File: src/rtl/adder_pkg.sv
// Shared definitions for the 2-stage 33-bit adder and its result buffer.
//   OP_W        : adder operand width
//   SUM_W       : adder result width (operand width + carry bit)
//   ADD_LATENCY : clocks from operands at the adder inputs to out_sum valid
//   sum_t       : adder result type
package adder_pkg;

    localparam int unsigned OP_W        = 32;
    localparam int unsigned SUM_W       = OP_W + 1;
    localparam int unsigned ADD_LATENCY = 2;

    typedef logic [SUM_W-1:0] sum_t;

endpackage

File: src/rtl/sum_fifo_core.sv
// Synchronous FIFO storage for sum_result_buffer.
// Ports:
//   clk_i, rst_i      : clock, synchronous active-high reset
//   push_i, wdata_i   : write wdata_i at the write pointer (caller guarantees space)
//   pop_i             : drop the head entry (caller guarantees non-empty)
//   rdata_o           : head entry, mem[rd_ptr]; reads as zero after reset
//   full_o, empty_o   : occupancy flags
//   level_o           : entries stored, 0..DEPTH
module sum_fifo_core
    import adder_pkg::*;
#(
    parameter  int unsigned DW    = SUM_W,
    parameter  int unsigned DEPTH = 8,
    localparam int unsigned AW    = $clog2(DEPTH),
    localparam int unsigned LW    = AW + 1
) (
    input  logic          clk_i,
    input  logic          rst_i,
    input  logic          push_i,
    input  logic          pop_i,
    input  logic [DW-1:0] wdata_i,
    output logic [DW-1:0] rdata_o,
    output logic          full_o,
    output logic          empty_o,
    output logic [LW-1:0] level_o
);

    logic [DW-1:0] mem_q [DEPTH];
    logic [AW-1:0] wr_ptr_q, wr_ptr_d;
    logic [AW-1:0] rd_ptr_q, rd_ptr_d;
    logic [LW-1:0] level_q, level_d;

    // Pointers are log2(DEPTH) bits wide, so they wrap modulo DEPTH naturally.
    always_comb begin
        wr_ptr_d = wr_ptr_q;
        rd_ptr_d = rd_ptr_q;
        level_d  = level_q;
        if (push_i) wr_ptr_d = wr_ptr_q + AW'(1);
        if (pop_i)  rd_ptr_d = rd_ptr_q + AW'(1);
        if (push_i && !pop_i)      level_d = level_q + LW'(1);
        else if (!push_i && pop_i) level_d = level_q - LW'(1);
    end

    // Storage is cleared on reset so the head reads as zero while empty.
    always_ff @(posedge clk_i) begin
        if (rst_i) begin
            wr_ptr_q <= '0;
            rd_ptr_q <= '0;
            level_q  <= '0;
            for (int unsigned i = 0; i < DEPTH; i++) mem_q[i] <= '0;
        end else begin
            wr_ptr_q <= wr_ptr_d;
            rd_ptr_q <= rd_ptr_d;
            level_q  <= level_d;
            if (push_i) mem_q[wr_ptr_q] <= wdata_i;
        end
    end

    assign rdata_o = mem_q[rd_ptr_q];
    assign full_o  = (level_q == LW'(DEPTH));
    assign empty_o = (level_q == '0);
    assign level_o = level_q;

endmodule

File: src/rtl/sum_result_buffer.sv
// Result buffer behind the 2-stage adder: delays operand-valid by the adder
// latency, captures the matching in_sum into a FIFO and issues credit-based
// op_ready so that no result is lost while upstream honours it.
// Optional feature macro: SUM_CARRY_CNT_EN (saturating count of stored
// results with the top bit set; carry_cnt reads 0 when undefined).
// Ports:
//   clock, reset          : clock, synchronous active-high reset
//   op_valid / op_ready   : operand pair at the adder inputs / credit available
//   in_sum                : adder out_sum
//   out_valid / out_ready : result handshake, out_data is the head entry
//   overflow              : sticky, a result was dropped
//   level                 : entries stored
//   carry_cnt             : stored results with bit SUM_W-1 set
module sum_result_buffer #(
    parameter  int unsigned SUM_W       = adder_pkg::SUM_W,
    parameter  int unsigned ADD_LATENCY = adder_pkg::ADD_LATENCY,
    parameter  int unsigned DEPTH       = 8,
    parameter  int unsigned CNT_W       = 16,
    localparam int unsigned LW          = $clog2(DEPTH) + 1
) (
    input  logic             clock,
    input  logic             reset,
    input  logic             op_valid,
    output logic             op_ready,
    input  logic [SUM_W-1:0] in_sum,
    output logic             out_valid,
    input  logic             out_ready,
    output logic [SUM_W-1:0] out_data,
    output logic             overflow,
    output logic [LW-1:0]    level,
    output logic [CNT_W-1:0] carry_cnt
);

    logic [ADD_LATENCY-1:0] dly_q, dly_d;
    logic                   overflow_q, overflow_d;
    logic                   acc, push_v, pop, push_ok, full, empty;
    int unsigned            inflight;

    // Credit: every accepted op already owns a slot, whether stored or still
    // travelling through the adder. Uses registered state only.
    always_comb begin
        inflight = 0;
        for (int unsigned i = 0; i < ADD_LATENCY; i++)
            inflight = inflight + 32'(dly_q[i]);
    end

    assign op_ready = (32'(level) + inflight) < DEPTH;
    assign acc      = op_valid & op_ready;

    always_comb begin
        dly_d    = dly_q;
        dly_d[0] = acc;
        for (int unsigned i = 1; i < ADD_LATENCY; i++)
            dly_d[i] = dly_q[i-1];
    end

    assign push_v     = dly_q[ADD_LATENCY-1];
    assign out_valid  = ~empty;
    assign pop        = out_valid & out_ready;
    assign push_ok    = push_v & (~full | pop);
    assign overflow_d = overflow_q | (push_v & full & ~pop);

    always_ff @(posedge clock) begin
        if (reset) begin
            dly_q      <= '0;
            overflow_q <= 1'b0;
        end else begin
            dly_q      <= dly_d;
            overflow_q <= overflow_d;
        end
    end

    assign overflow = overflow_q;

    sum_fifo_core #(
        .DW    (SUM_W),
        .DEPTH (DEPTH)
    ) u_fifo (
        .clk_i   (clock),
        .rst_i   (reset),
        .push_i  (push_ok),
        .pop_i   (pop),
        .wdata_i (in_sum),
        .rdata_o (out_data),
        .full_o  (full),
        .empty_o (empty),
        .level_o (level)
    );

`ifdef SUM_CARRY_CNT_EN
    logic [CNT_W-1:0] cnt_q, cnt_d;

    always_comb begin
        cnt_d = cnt_q;
        if (push_ok && in_sum[SUM_W-1] && (cnt_q != '1))
            cnt_d = cnt_q + CNT_W'(1);
    end

    always_ff @(posedge clock) begin
        if (reset) cnt_q <= '0;
        else       cnt_q <= cnt_d;
    end

    assign carry_cnt = cnt_q;
`else
    assign carry_cnt = '0;
`endif

endmodule
File: config.mk
export PLATFORM = ihp-sg13g2
export DESIGN_NAME = sum_result_buffer
export DESIGN_NICKNAME = d
export VERILOG_FILES = /design/src/rtl/adder_pkg.sv /design/src/rtl/sum_fifo_core.sv /design/src/rtl/sum_result_buffer.sv
export SDC_FILE = /design/constraint.sdc
export NUM_CORES = 1
export LEC_CHECK = 0
export BUFFER_PORTS_ARGS = -buffer_cell sg13g2_buf_4
export CAP_MARGIN = 20
export CELL_PAD_IN_SITES_DETAIL_PLACEMENT = 1
export CELL_PAD_IN_SITES_GLOBAL_PLACEMENT = 1
export CORE_ASPECT_RATIO = 1.4
export CORE_MARGIN = 24
export CORE_UTILIZATION = 40
export DETAILED_ROUTE_END_ITERATION = 8
export PLACE_DENSITY_LB_ADDON = 0.1
export SLEW_MARGIN = 20
export SYNTH_ARGS = -nofsm -noshare
export SYNTH_HDL_FRONTEND = slang
export SYNTH_SLANG_ARGS = --single-unit
File: constraint.sdc
create_clock -name clock -period 1.4 [get_ports clock]
set_clock_uncertainty 0.15 [all_clocks]
set_input_delay 0.21 -clock clock [delete_from_list [all_inputs] [get_ports clock]]
set_output_delay 0.21 -clock clock [all_outputs]
set_load 0.02 [all_outputs]
* Word-level counts from Yosys, hierarchy flattened
Memories as Yosys holds them, arrays and structs flattened. A register that Yosys moved wholly into a read port is not among the register bits.
Cells that the tools add are included.
** Storage, ports and cells
- Output and inout port bits :: 56
- Memory bits (read-only) :: 0
- Bits in latches :: 0
- Memories :: 1
- Input port bits :: 37
- Register bits :: 13
- RAM bits :: 264
- Logic and storage cells :: 43
** Operators by class
- Order comparisons :: 1
- Equal/unequal tests :: 1
- Reductions and logical operators :: 7
- Multiply operators :: 0
- Multiplexer cells :: 12
- Shift-type cells :: 0
- Bitwise operators :: 10
- Div/mod/pow operators :: 0
- Add/sub/neg operators :: 6
** Memory list
- u_fifo.mem_q :: depth 8, width 33, read ports 1, clocked after memory_dff 1, wr ports 8, RTL line sum_fifo_core.sv:28 : logic [DW-1:0] mem_q [DEPTH];
** Operator list (number)
- 33-bit 2-to-1 mux :: 1
- 33-bit OR reduction :: 1
- 3-bit 2-to-1 mux :: 3
- 4-bit 2-to-1 mux :: 2
- 3-bit by 1-bit adder with 3-bit output, second input constant :: 2
- 1-bit 2-to-1 mux :: 6
- 4-bit by 2-bit adder with 5-bit output :: 1
- 1-bit AND :: 5
- 5-bit by 4-bit < comparator with 1-bit output, second input constant :: 1
- 4-bit by 1-bit adder with 4-bit output, second input constant :: 1
- 4-bit == test, second input constant :: 1
- 4-bit zero test :: 1
- 4-bit by 1-bit subtractor with 4-bit output, second input constant :: 1
- 1-bit inverter :: 3
- 1-bit by 1-bit adder with 2-bit output :: 1
- 1-bit logical AND :: 2
- 1-bit zero test :: 2
- 1-bit OR :: 2
- 2-bit nonzero test :: 1

* Depth between registers and ports, before layout
Gate-level depths: netlist (run 1).
- Word-level depth :: 10
- Depth in mapped cells :: 8
- Gate-level depth less buffers :: 4

* Modules after synthesis
From an unflattened synthesis (run 1), not the netlist that was laid out.
** Second synthesis, totals
- Cells, all modules :: 1227
- Area total of the unflattened synthesis :: 25725.1 µm²
** Modules (own cells, without submodules)
- sum_fifo_core :: cells an instance 1190, times used 1, area each 25307.8 µm², seq. area each 13569.9 µm²
- sum_result_buffer :: cells an instance 37, times used 1, area each 417.3 µm², seq. area each 147.0 µm²

* Worst setup path before layout (run 1)
Ideal clock, no wire load.
- Path type :: register to output
- From :: register with a tool-made name
- To :: output out_data[10]
- Required time :: 1040 ps
- Arrival time :: 1042 ps
- Stages on the path, launching flop included :: 5
- Setup slack :: -2 ps
- Path buffers :: 2
- Cell sequence :: dfrbpq_1 > buf_1 > buf_1 > mux4_1 > mux2_1
** RTL lines
- end: declaration :: RTL line sum_result_buffer.sv:28 : output logic [SUM_W-1:0] out_data,

==> impl.org, run 1 <==
** Yosys
- By area the synthesized netlist is led by sg13g2_dfrbpq_1 51%, sg13g2_mux2_1 16%, sg13g2_mux4_1 9.4%.
- In this run, synthesis produced a sequential element count of 280.
- Ranked by instance count, the synthesized netlist is headed by 280 x sg13g2_dfrbpq_1, 267 x sg13g2_nor2b_1, 233 x sg13g2_mux2_1.
- Among all flip-flop cells after synthesis, the most frequent one is sg13g2_dfrbpq_1.
- After synthesis, the netlist uses 36 different library cells.
- By instance count, the leading cell after synthesis is sg13g2_dfrbpq_1.
- Count of yosys warnings during synthesis :: 1
- The mapped netlist covers about 0.027 mm2.
- In the synthesized netlist, the number of instances is 1209.
- Of all cell types, the one taking the most synthesized area is sg13g2_dfrbpq_1.
- Share of the synthesized area in the top cell type :: 51.0%
- Part of the Yosys area used for sequential elements :: ~51%
- Post-synthesis average cell area :: 22.2 um2

** Setup path
- CP arrival :: roughly 1.2 ns
- For the worst setup path, the data required time is between 1 and 1.5 ns.
- Startpoint types :: flop
- The worst setup path is of the reg -> out kind.
- Crit Reg-Reg Endpoint :: u_fifo.mem_q[3][1]
- In this run the critical register-to-register path is launched from u_fifo.level_o[2].
- Setup slack on the worst reg-to-reg path comes out at around 0.08 ns.
- Length in cells of the worst reg-to-reg path :: 7
- STA classifies the critical path endpoint as an output pin.
- Crit Path Max Fanout :: 8

** Route
- The detailed router finished its first iteration with 314 violations.
- Average vias per placed instance :: 5.46
- Summed over all nets, wire length on Metal3 after detailed routing comes to about 22 mm.
- Dividing the detail-routed wire length by the instance count gives 30.0 um.
- The final route contains 9330 vias.
- Total Metal4 wirelength after detailed routing :: around 63 um
- Total routed wire length on the Metal2 layer :: around 30 mm
- Number of nets with antenna violations after routing :: 0
- Before antenna repair, the detailed router went through 4 iterations.
- The routed design has 51.3 mm of wire.
- For this run, design rule violations remaining after detail routing come to 0.

** GRT
- Total Routing Usage GR :: 7.11%
- The total overflow left after global routing is 0.
- Metal2 demand-to-capacity share in global routing :: between 10% and 20%
- Metal4 GRT Util :: 0%
- The layer flagged by global routing as most heavily used is Metal2.
- Maximum number of pins on one net before global-route repair :: 9
- Via count of the first global-routing pass :: 10.8k
- Global routing used 11.2% of the available Metal3 tracks.
- The initial antenna violation count was 0.
- The first global-routing pass estimated 78.6 mm of wire.

** Timing
- The final-report max-slew violation count came to 0.
- Relative slew slack :: 85.5%
- Min setup slack post-route :: -0.138 ns
- Setup repair after global routing could not meet its margin everywhere.
- The total count of hold-check failures in the final report came to 0.
- At the pin with the least slew margin, the transition time is 0.363 ns.
- Top achievable clock speed :: 650 MHz
- Subtracting the final worst setup slack from the clock period gives 1.54 ns.
- Period utilisation layout :: 110%
- Setup violations remaining at the end of the flow were counted as 33.
- Max-fanout violation count :: 0

** Power and ir drop
- Flop pwr share :: 55.6%
- Part of the total power dissipated in the clock network :: approximately two fifths
- Net switching share of the total power :: 15.7%
- Net switching power of the design :: between 3 and 4 mW
- VDD sags by at most 6.36 mV.
- In this run the static leakage power is 2130 nW.
- Cell internal pwr :: 16.6 mW
- Combinational fraction of design power :: under 10%
- Power per cell area :: 572 mW/mm2

** Run status
- Result of the run :: finished with violations
- The checks that failed: setup timing.

** Floorplan
- Die area :: 0.0948 mm2
- Initial standard-cell utilization of the core :: about two fifths
- DIE WIDTH :: between 200 and 300 um
- The die is about 350 um tall.
- After floorplanning, the core was divided into 80 placement rows.
- Core area :: 0.0662 mm2
- Across the placement rows, the number of tap cells is 0.
- 93 I/O pins were placed.

** Layout
- Final cell utilization of the core :: between 50% and 60%
- Relative to the synthesized area, the layout overhead comes to 27.8%.
- The number of antenna diodes in the final layout is 0.
- The final layout contains about 1.7k nets.
- Finished Cell Area :: 0.0344 mm2
- In the final layout, the share of cells above drive strength 1 is 18.2%.

** Clock network
- Clock tree root driver cell :: sg13g2_buf_16
- Clk buf depth :: 3
- Number of sinks on the clock net :: 280
- Clock transition at the register clock pins on the worst setup and hold paths after CTS :: around 0.02 ns
- Number of buffers added by the clock tree synthesis step :: 44
- TritonCTS clock tree :: done
- H-tree levels :: 3
- Insertion delay of the later-clocked pin in the worst-skew pair :: ~0.27 ns

** Hold path
- Along the worst hold path, the cell count comes to 3.
- The min-delay analysis places its worst path in the category in -> reg.
- Source of the worst hold timing path :: reset
- Capture endpoint of the worst hold path :: u_fifo.mem_q[7][16]

** Place
- After detailed placement, the total cell area comes to a little over 0.03 mm2.
- Final weighted congestion of routability-driven global placement :: roughly 0.5
- Total of buffers placed on input and output ports :: 76
- HPWL reported at the end of detailed placement :: 38.4 mm

** Job
- The tool flagged a number of max-cap violations equal to 0.
## area by class of cell
cell class                      instances  area [um2]
Multi-Input combinational cell        771       11400
Sequential cell                       280       13700
Tie cell                              296        2150
Inverter                                4        21.8
Clock buffer                           49        2220
Timing Repair Buffer                  309        4870
Fill cell                            3988       31800
## critical path, stage by stage, from the launching register on
cell             delay [ns]
sg13g2_dfrbpq_2        0.21
sg13g2_buf_16          0.10
sg13g2_buf_1           0.09
sg13g2_mux4_1          0.25
sg13g2_mux2_1          0.15
sg13g2_buf_4           0.09
## worst max-delay path by stage
| stage | end | slack, ns |
|---|---|---|
| 4_1_cts | out_data[17] | -0.22 |
| 5_1_grt | out_data[3] | -0.25 |
| 2_1_floorplan | out_data[10] | -0.002 |
| 6_report | out_data[3] | -0.14 |
| 3_3_place_gp | u_fifo.mem_q[3][26] | 0.01 |
| 3_5_place_dp | u_fifo.mem_q[5][18] | -0.02 |
## layer usage
metal	part of all wire, %	vias up
Metal4	0.12	0
Metal1	-	5124
Metal2	57	4186
Metal5	0	-
Metal3	43	20
## kinds of logic after synthesis
| kind of cell | synth area share [%] |
|---|---|
| XOR/XNOR | 0.216 |
| AO/OA/AOI/OAI | 1.86 |
| multiplexers | 27.5 |
| buffers and inverters | 6.80 |
| flip-flops | 51.0 |
| other | 0.0540 |
| AND/OR/NAND/NOR | 12.5 |
## layout by cell type (no fill, tap or decap), types with 4 or more instances in the layout
cell	netlist	layout
sg13g2_dfrbpq_1	280	272
sg13g2_mux2_1	233	229
sg13g2_dlygate4sd3_1	0	34
sg13g2_buf_4	7	94
sg13g2_nand2b_1	4	4
sg13g2_nand2_1	75	75
sg13g2_mux4_1	66	66
sg13g2_tiehi	1	280
sg13g2_nor2b_1	267	266
sg13g2_mux2_2	33	37
sg13g2_buf_1	101	71
sg13g2_nand4_1	4	4
sg13g2_buf_8	32	59
sg13g2_inv_1	4	4
sg13g2_a21oi_1	42	40
sg13g2_dfrbpq_2	0	8
sg13g2_nand3_1	6	6
sg13g2_nor2_1	13	11
sg13g2_o21ai_1	6	6
sg13g2_tielo	1	16
sg13g2_buf_2	9	35
sg13g2_buf_16	3	65
## power by group through the flow
stage | Clock, mW | Sequential (mW) | Combinational [mW]
after floorplan | 0 | 11.0 | 0.597
after global placement | 0 | 11.0 | 0.941
after detailed placement | 0 | 11.0 | 0.939
after CTS | 7.73 | 10.9 | 1.07
after global routing | 8.03 | 10.9 | 1.18
final | 7.63 | 10.9 | 1.08
## metrics by stage
stage               hold WS [ns]  setup slack (ns)  std cells  power, mW  setup TNS, ns
global route              0.0332            -0.253       1709       20.1          -7.73
CTS                       0.0151            -0.218       1699       19.7          -6.39
finish                    0.0763            -0.138       1709       19.7          -3.40
global placement           0.133           0.00970       1608       12.0              0
floorplan                  0.108          -0.00226       1503       11.6        -0.0452
detailed placement         0.135           -0.0182       1608       12.0         -0.148
## sequential cells by signal (all words and copies together) (netlist names), named ones only
| signal | count |
|---|---|
| u_fifo.mem_q | 264 |
| u_fifo.level_o | 4 |
| u_fifo.rd_ptr_q | 3 |
| u_fifo.wr_ptr_q | 3 |
| dly_q | 2 |
| overflow | 1 |
## repair_timing
action                                  in CTS  in global routing
gates resized for setup                     60                 29
pin swaps                                    5                 11
endpoints found under the setup margin      61                211
setup buffers                                8                 10
hold buffers                                34                  0
hold endpoints to repair                    34                  0
(Power assumes the default switching activity.)
==> run 2, diff against run 1 <==
--- a/config.mk
+++ b/config.mk
@@ -5,6 +5,7 @@
 export SDC_FILE = /design/constraint.sdc
 export NUM_CORES = 1
 export LEC_CHECK = 0
+export ABC_AREA = 1
 export BUFFER_PORTS_ARGS = -buffer_cell sg13g2_buf_4
 export CAP_MARGIN = 20
 export CELL_PAD_IN_SITES_DETAIL_PLACEMENT = 1
==> run 2 against run 1 <==
  * The run still ends with setup timing unresolved
  * Combinational power grew to 2.7 times the previous value
  * Global-route usage is 1.8 points higher
  * Wire length is 19% higher
  * Maximum frequency is 6.0% lower
  * Power is 9.9% higher
  * Count of clock-buffer cells in the layout stayed put
  * Synthesized area is 8.9% lower
  * First-iteration DRC count is 70% higher
  * Design area is 2.1% higher
  * Critical path type unchanged
  * Largest cell class unchanged
  * Highest routed layer unchanged
==> impl.org, run 2 <==
** Run status
- The flow ran to the end, but the final reports show violations.
- Failing checks :: setup timing

** Layout
- Final antenna diode count :: 0 (unchanged)
- The sequential cell area in the final layout was 0.0137 mm2 (about the same).
- Area delta synth->final :: 43.3%
- The fraction of layout cells with a size suffix above 1 is 29.4% (+11 points).
- Most frequent cells in the layout :: 468 x sg13g2_o21ai_1, 280 x sg13g2_tiehi, 275 x sg13g2_dfrbpq_1
- Leading cell type in the layout, fill and taps excluded :: sg13g2_o21ai_1
- The flip-flop count of the largest register after layout is 264 (unchanged).
- The multi-input logic area was 0.00950 mm2 (-16%).
- The post-route core utilization came to 58.5% (+6.6 points).
- The final cell count without fillers was 2069 (+21%).
- The filler cell count in the final layout is 3776 (-5.3%).
- Number of nets in the final layout :: 2103 (+21%)
- More flip-flops sit in one register than any other, and that register is u_fifo.mem_q.

** Yosys
- Gate count of the mapped netlist :: 1502 (+24%)
- The biggest area contributor in the post-synthesis netlist is sg13g2_dfrbpq_1.
- The commonest cells after synthesis are 468 x sg13g2_o21ai_1, 280 x sg13g2_dfrbpq_1, 238 x sg13g2_nand2_1.
- The total number of yosys warnings was 1 (unchanged).
- Part of the Yosys area used for sequential elements :: 56.0% (+5.0 points)
- Share of the synthesized area in the top cell type :: 56.0% (+5.0 points)
- The synthesis-stage register bit count came to 280 (unchanged).
- Count of distinct cell types in the synthesized netlist :: 27 (-25%)
- The mean post-synth cell area came to 16.3 um2 (-27%).
- Top_reg_cell synth :: sg13g2_dfrbpq_1
- Cells taking the most area after synthesis :: sg13g2_dfrbpq_1 56%, sg13g2_o21ai_1 17%, sg13g2_nand2_1 7.1%
- Cell area after technology mapping :: 0.0245 mm2 (-8.9%)
- The most common cell in the synthesized netlist is sg13g2_o21ai_1.

** GRT
- The Metal2 usage is 22.8% (+4.9 points).
- First-pass GRT wire length :: 89.9 mm (+14%)
- The largest net degree at the start of global routing was 9 (unchanged).
- Metal4 GRT Util :: 0% (unchanged)
- GRT overflow :: 0 (unchanged)
- The total track usage is 8.93% (+1.8 points).
- Busiest grt layer :: Metal2
- The initial antenna violation count came to 0 (unchanged).
- Via count of the first global-routing pass :: 12.2k (+14%)
- GRT Metal3 Usage :: 13.7% (+2.5 points)

** Floorplan
- The chip height is 341 um (-4.0%).
- The number of well taps is 0 (unchanged).
- The placeable core region is 0.0600 mm2 (-9.4%).
- The number of placement rows was 76 (-5.0%).
- Io pins :: 93 (unchanged)
- Die area :: 0.0876 mm2 (-7.6%)
- Initial standard-cell utilization of the core :: 40.8% (+0.20 points)
- The horizontal die dimension is 257 um (-3.8%).

** Route
- Average wire length per cell after detail routing :: 29.5 um (-1.6%)
- Post-route DRC violation count :: 0 (unchanged)
- Vias post-DR :: 11.6k (+24%)
- Number of nets with antenna violations after routing :: 0 (unchanged)
- The Metal2 layer wirelength in the final routing came to 34.5 mm (+18%).
- The routed wire length on Metal3 came to 25.2 mm (+14%).
- The total wirelength of the detailed-routed design was 61.1 mm (+19%).
- The routed wire length on Metal4 came to 1.49 mm (+2300%).
- The routed via count divided by cell count came to 5.60 (+2.6%).
- The count of routing violations after the opening detailed-route iteration came to 534 (+70%).
- Detailed-routing iteration count for the pre-antenna-repair pass :: 4 (unchanged)

** Timing
- The total count of hold-check failures in the final report was 0 (unchanged).
- Hold WS :: 0.117 ns (+0.0403 ns)
- The minimum clock period came to 1.64 ns (+0.0974 ns).
- Min setup slack post-route :: -0.235 ns (-0.0974 ns)
- The fmax is 611 MHz (-6.0%).
- The final setup violation count is 36 (+9.1%).
- Setup repair after global routing could not meet its margin everywhere.
- Period utilisation layout :: 117% (+7.0 points)
- Relative slew slack :: 88.5% (+3.0 points)
- Least-Margin Pin Slew :: 0.287 ns (-0.0756 ns)
- Max-slew violations :: 0 (unchanged)
- Max-fanout violation count :: 0 (unchanged)
- Sum of negative setup slack :: -6.21 ns (-2.80 ns)

** Power and ir drop
- The leakage power of the design is 1660 nW (-22%).
- Tot Pwr :: 21.6 mW (+9.9%)
- Power per cell area :: 616 mW/mm2 (+7.7%)
- The maximum vdd ir drop was 10.2 mV (+60%).

** Clock network
- H-tree levels :: 3 (unchanged)
- The total clock buffers created by CTS was 44 (unchanged).
- The buffer depth of the longest clock path is 3 (unchanged).
- The clock slew seen by the registers of the worst setup and hold paths is 0.02 ns (about the same).
- The tree is rooted in a sg13g2_buf_16.
- The clock sink count is 280 (unchanged).
- The clock insertion delay at the later pin of the skew report came to 0.27 ns (about the same).
- TritonCTS clock tree :: done

** Setup path
- The path depth of the worst reg2reg path came to 11 (+4).
- Critical setup path kind :: reg -> out
- Critical Path Sink Type :: output pin
- The maximum fanout along the worst path came to 7 (-1).
- The worst setup path is launched from a flop.
- CP arrival :: 1.28 ns (+0.10 ns)
- Data required time of the worst path :: 1.04 ns (about the same)

** Hold path
- Cell depth of the worst min-delay path :: 5 (+2)
- Hold/Removal Path Class :: in -> reg

** Place
- Dpl cells :: 1973 (+23%)
- HPWL reported at the end of detailed placement :: 44.0 mm (+15%)
- The routability-driven placement congestion ratio came to 0.511 (+1.4%).
- Total of buffers placed on input and output ports :: 76 (unchanged)

** Job
- The number of max-capacitance violations reported is 0 (unchanged).
## run 2: where the power goes
| part | internal [mW] | switching [mW] |
|---|---|---|
| Combinational | 1.35 | 1.52 |
| Sequential | 11.0 | 0.0659 |
| Clock | 5.09 | 2.54 |
## run 2: what timing repair did
action	CTS	global route
hold endpoints to repair	2	0
resized for setup	104	318
hold buffers	2	0
pin swaps	21	31
setup endpoints to repair	40	270
setup buffers	5	41
## run 2: cells by family (layout without fill, tap and decap cells)
kind of cell / count (synthesis) / in the layout / share of synthesized area [%]
and+or+nand+nor: 391 / 391 / 12.6
buffers and inverters: 245 / 518 / 8.27
other: 2 / 296 / 0.0593
DFF: 280 / 280 / 56.0
xor gates and xnor gates: 1 / 1 / 0.0593
muxes: 33 / 33 / 2.45
AOI/OAI and AO/OA: 550 / 550 / 20.5
## run 2: cell type report
| cell class | instances | share of cell area, % |
|---|---|---|
| Clock buffer | 49 | 6.34 |
| Inverter | 123 | 2.08 |
| Sequential cell | 280 | 39.1 |
| Timing Repair Buffer | 346 | 19.2 |
| Tie cell | 296 | 6.13 |
| Multi-Input combinational cell | 975 | 27.1 |
## run 2: path summary, 6_finish.rpt
kind                            slack [ns]                 from                   to
worst max-delay path                 -0.24                 flop         out_data[14]
worst min register to register        0.14  u_fifo.mem_q[1][14]  u_fifo.mem_q[1][14]
worst max register to register       -0.01    u_fifo.level_o[2]  u_fifo.mem_q[7][20]
worst min-delay path                  0.12            out_ready             overflow
## run 2: through the flow
stage | setup WS (ns) | instance area (um2)
global route | -0.361 | 35100
finish | -0.235 | 35100
detailed placement | -0.117 | 29700
CTS | -0.290 | 32700
global placement | -0.0514 | 29700
floorplan | 0.0592 | 26600
## run 2: routing by layer
metal   part of all wire (%)  vias to the layer above
Metal3                    41                      144
Metal2                    56                     5397
Metal5                     0                        -
Metal4                   2.4                        0
Metal1                     -                     6052
## run 2: worst max-delay path: stages, from the launching register on
cell and delay [ns]:
sg13g2_dfrbpq_2 0.21, sg13g2_inv_4 0.05, sg13g2_buf_8 0.10, sg13g2_buf_16 0.09, sg13g2_buf_4 0.09, sg13g2_o21ai_1 0.10
sg13g2_o21ai_1 0.10, sg13g2_mux2_2 0.18, sg13g2_buf_8 0.09
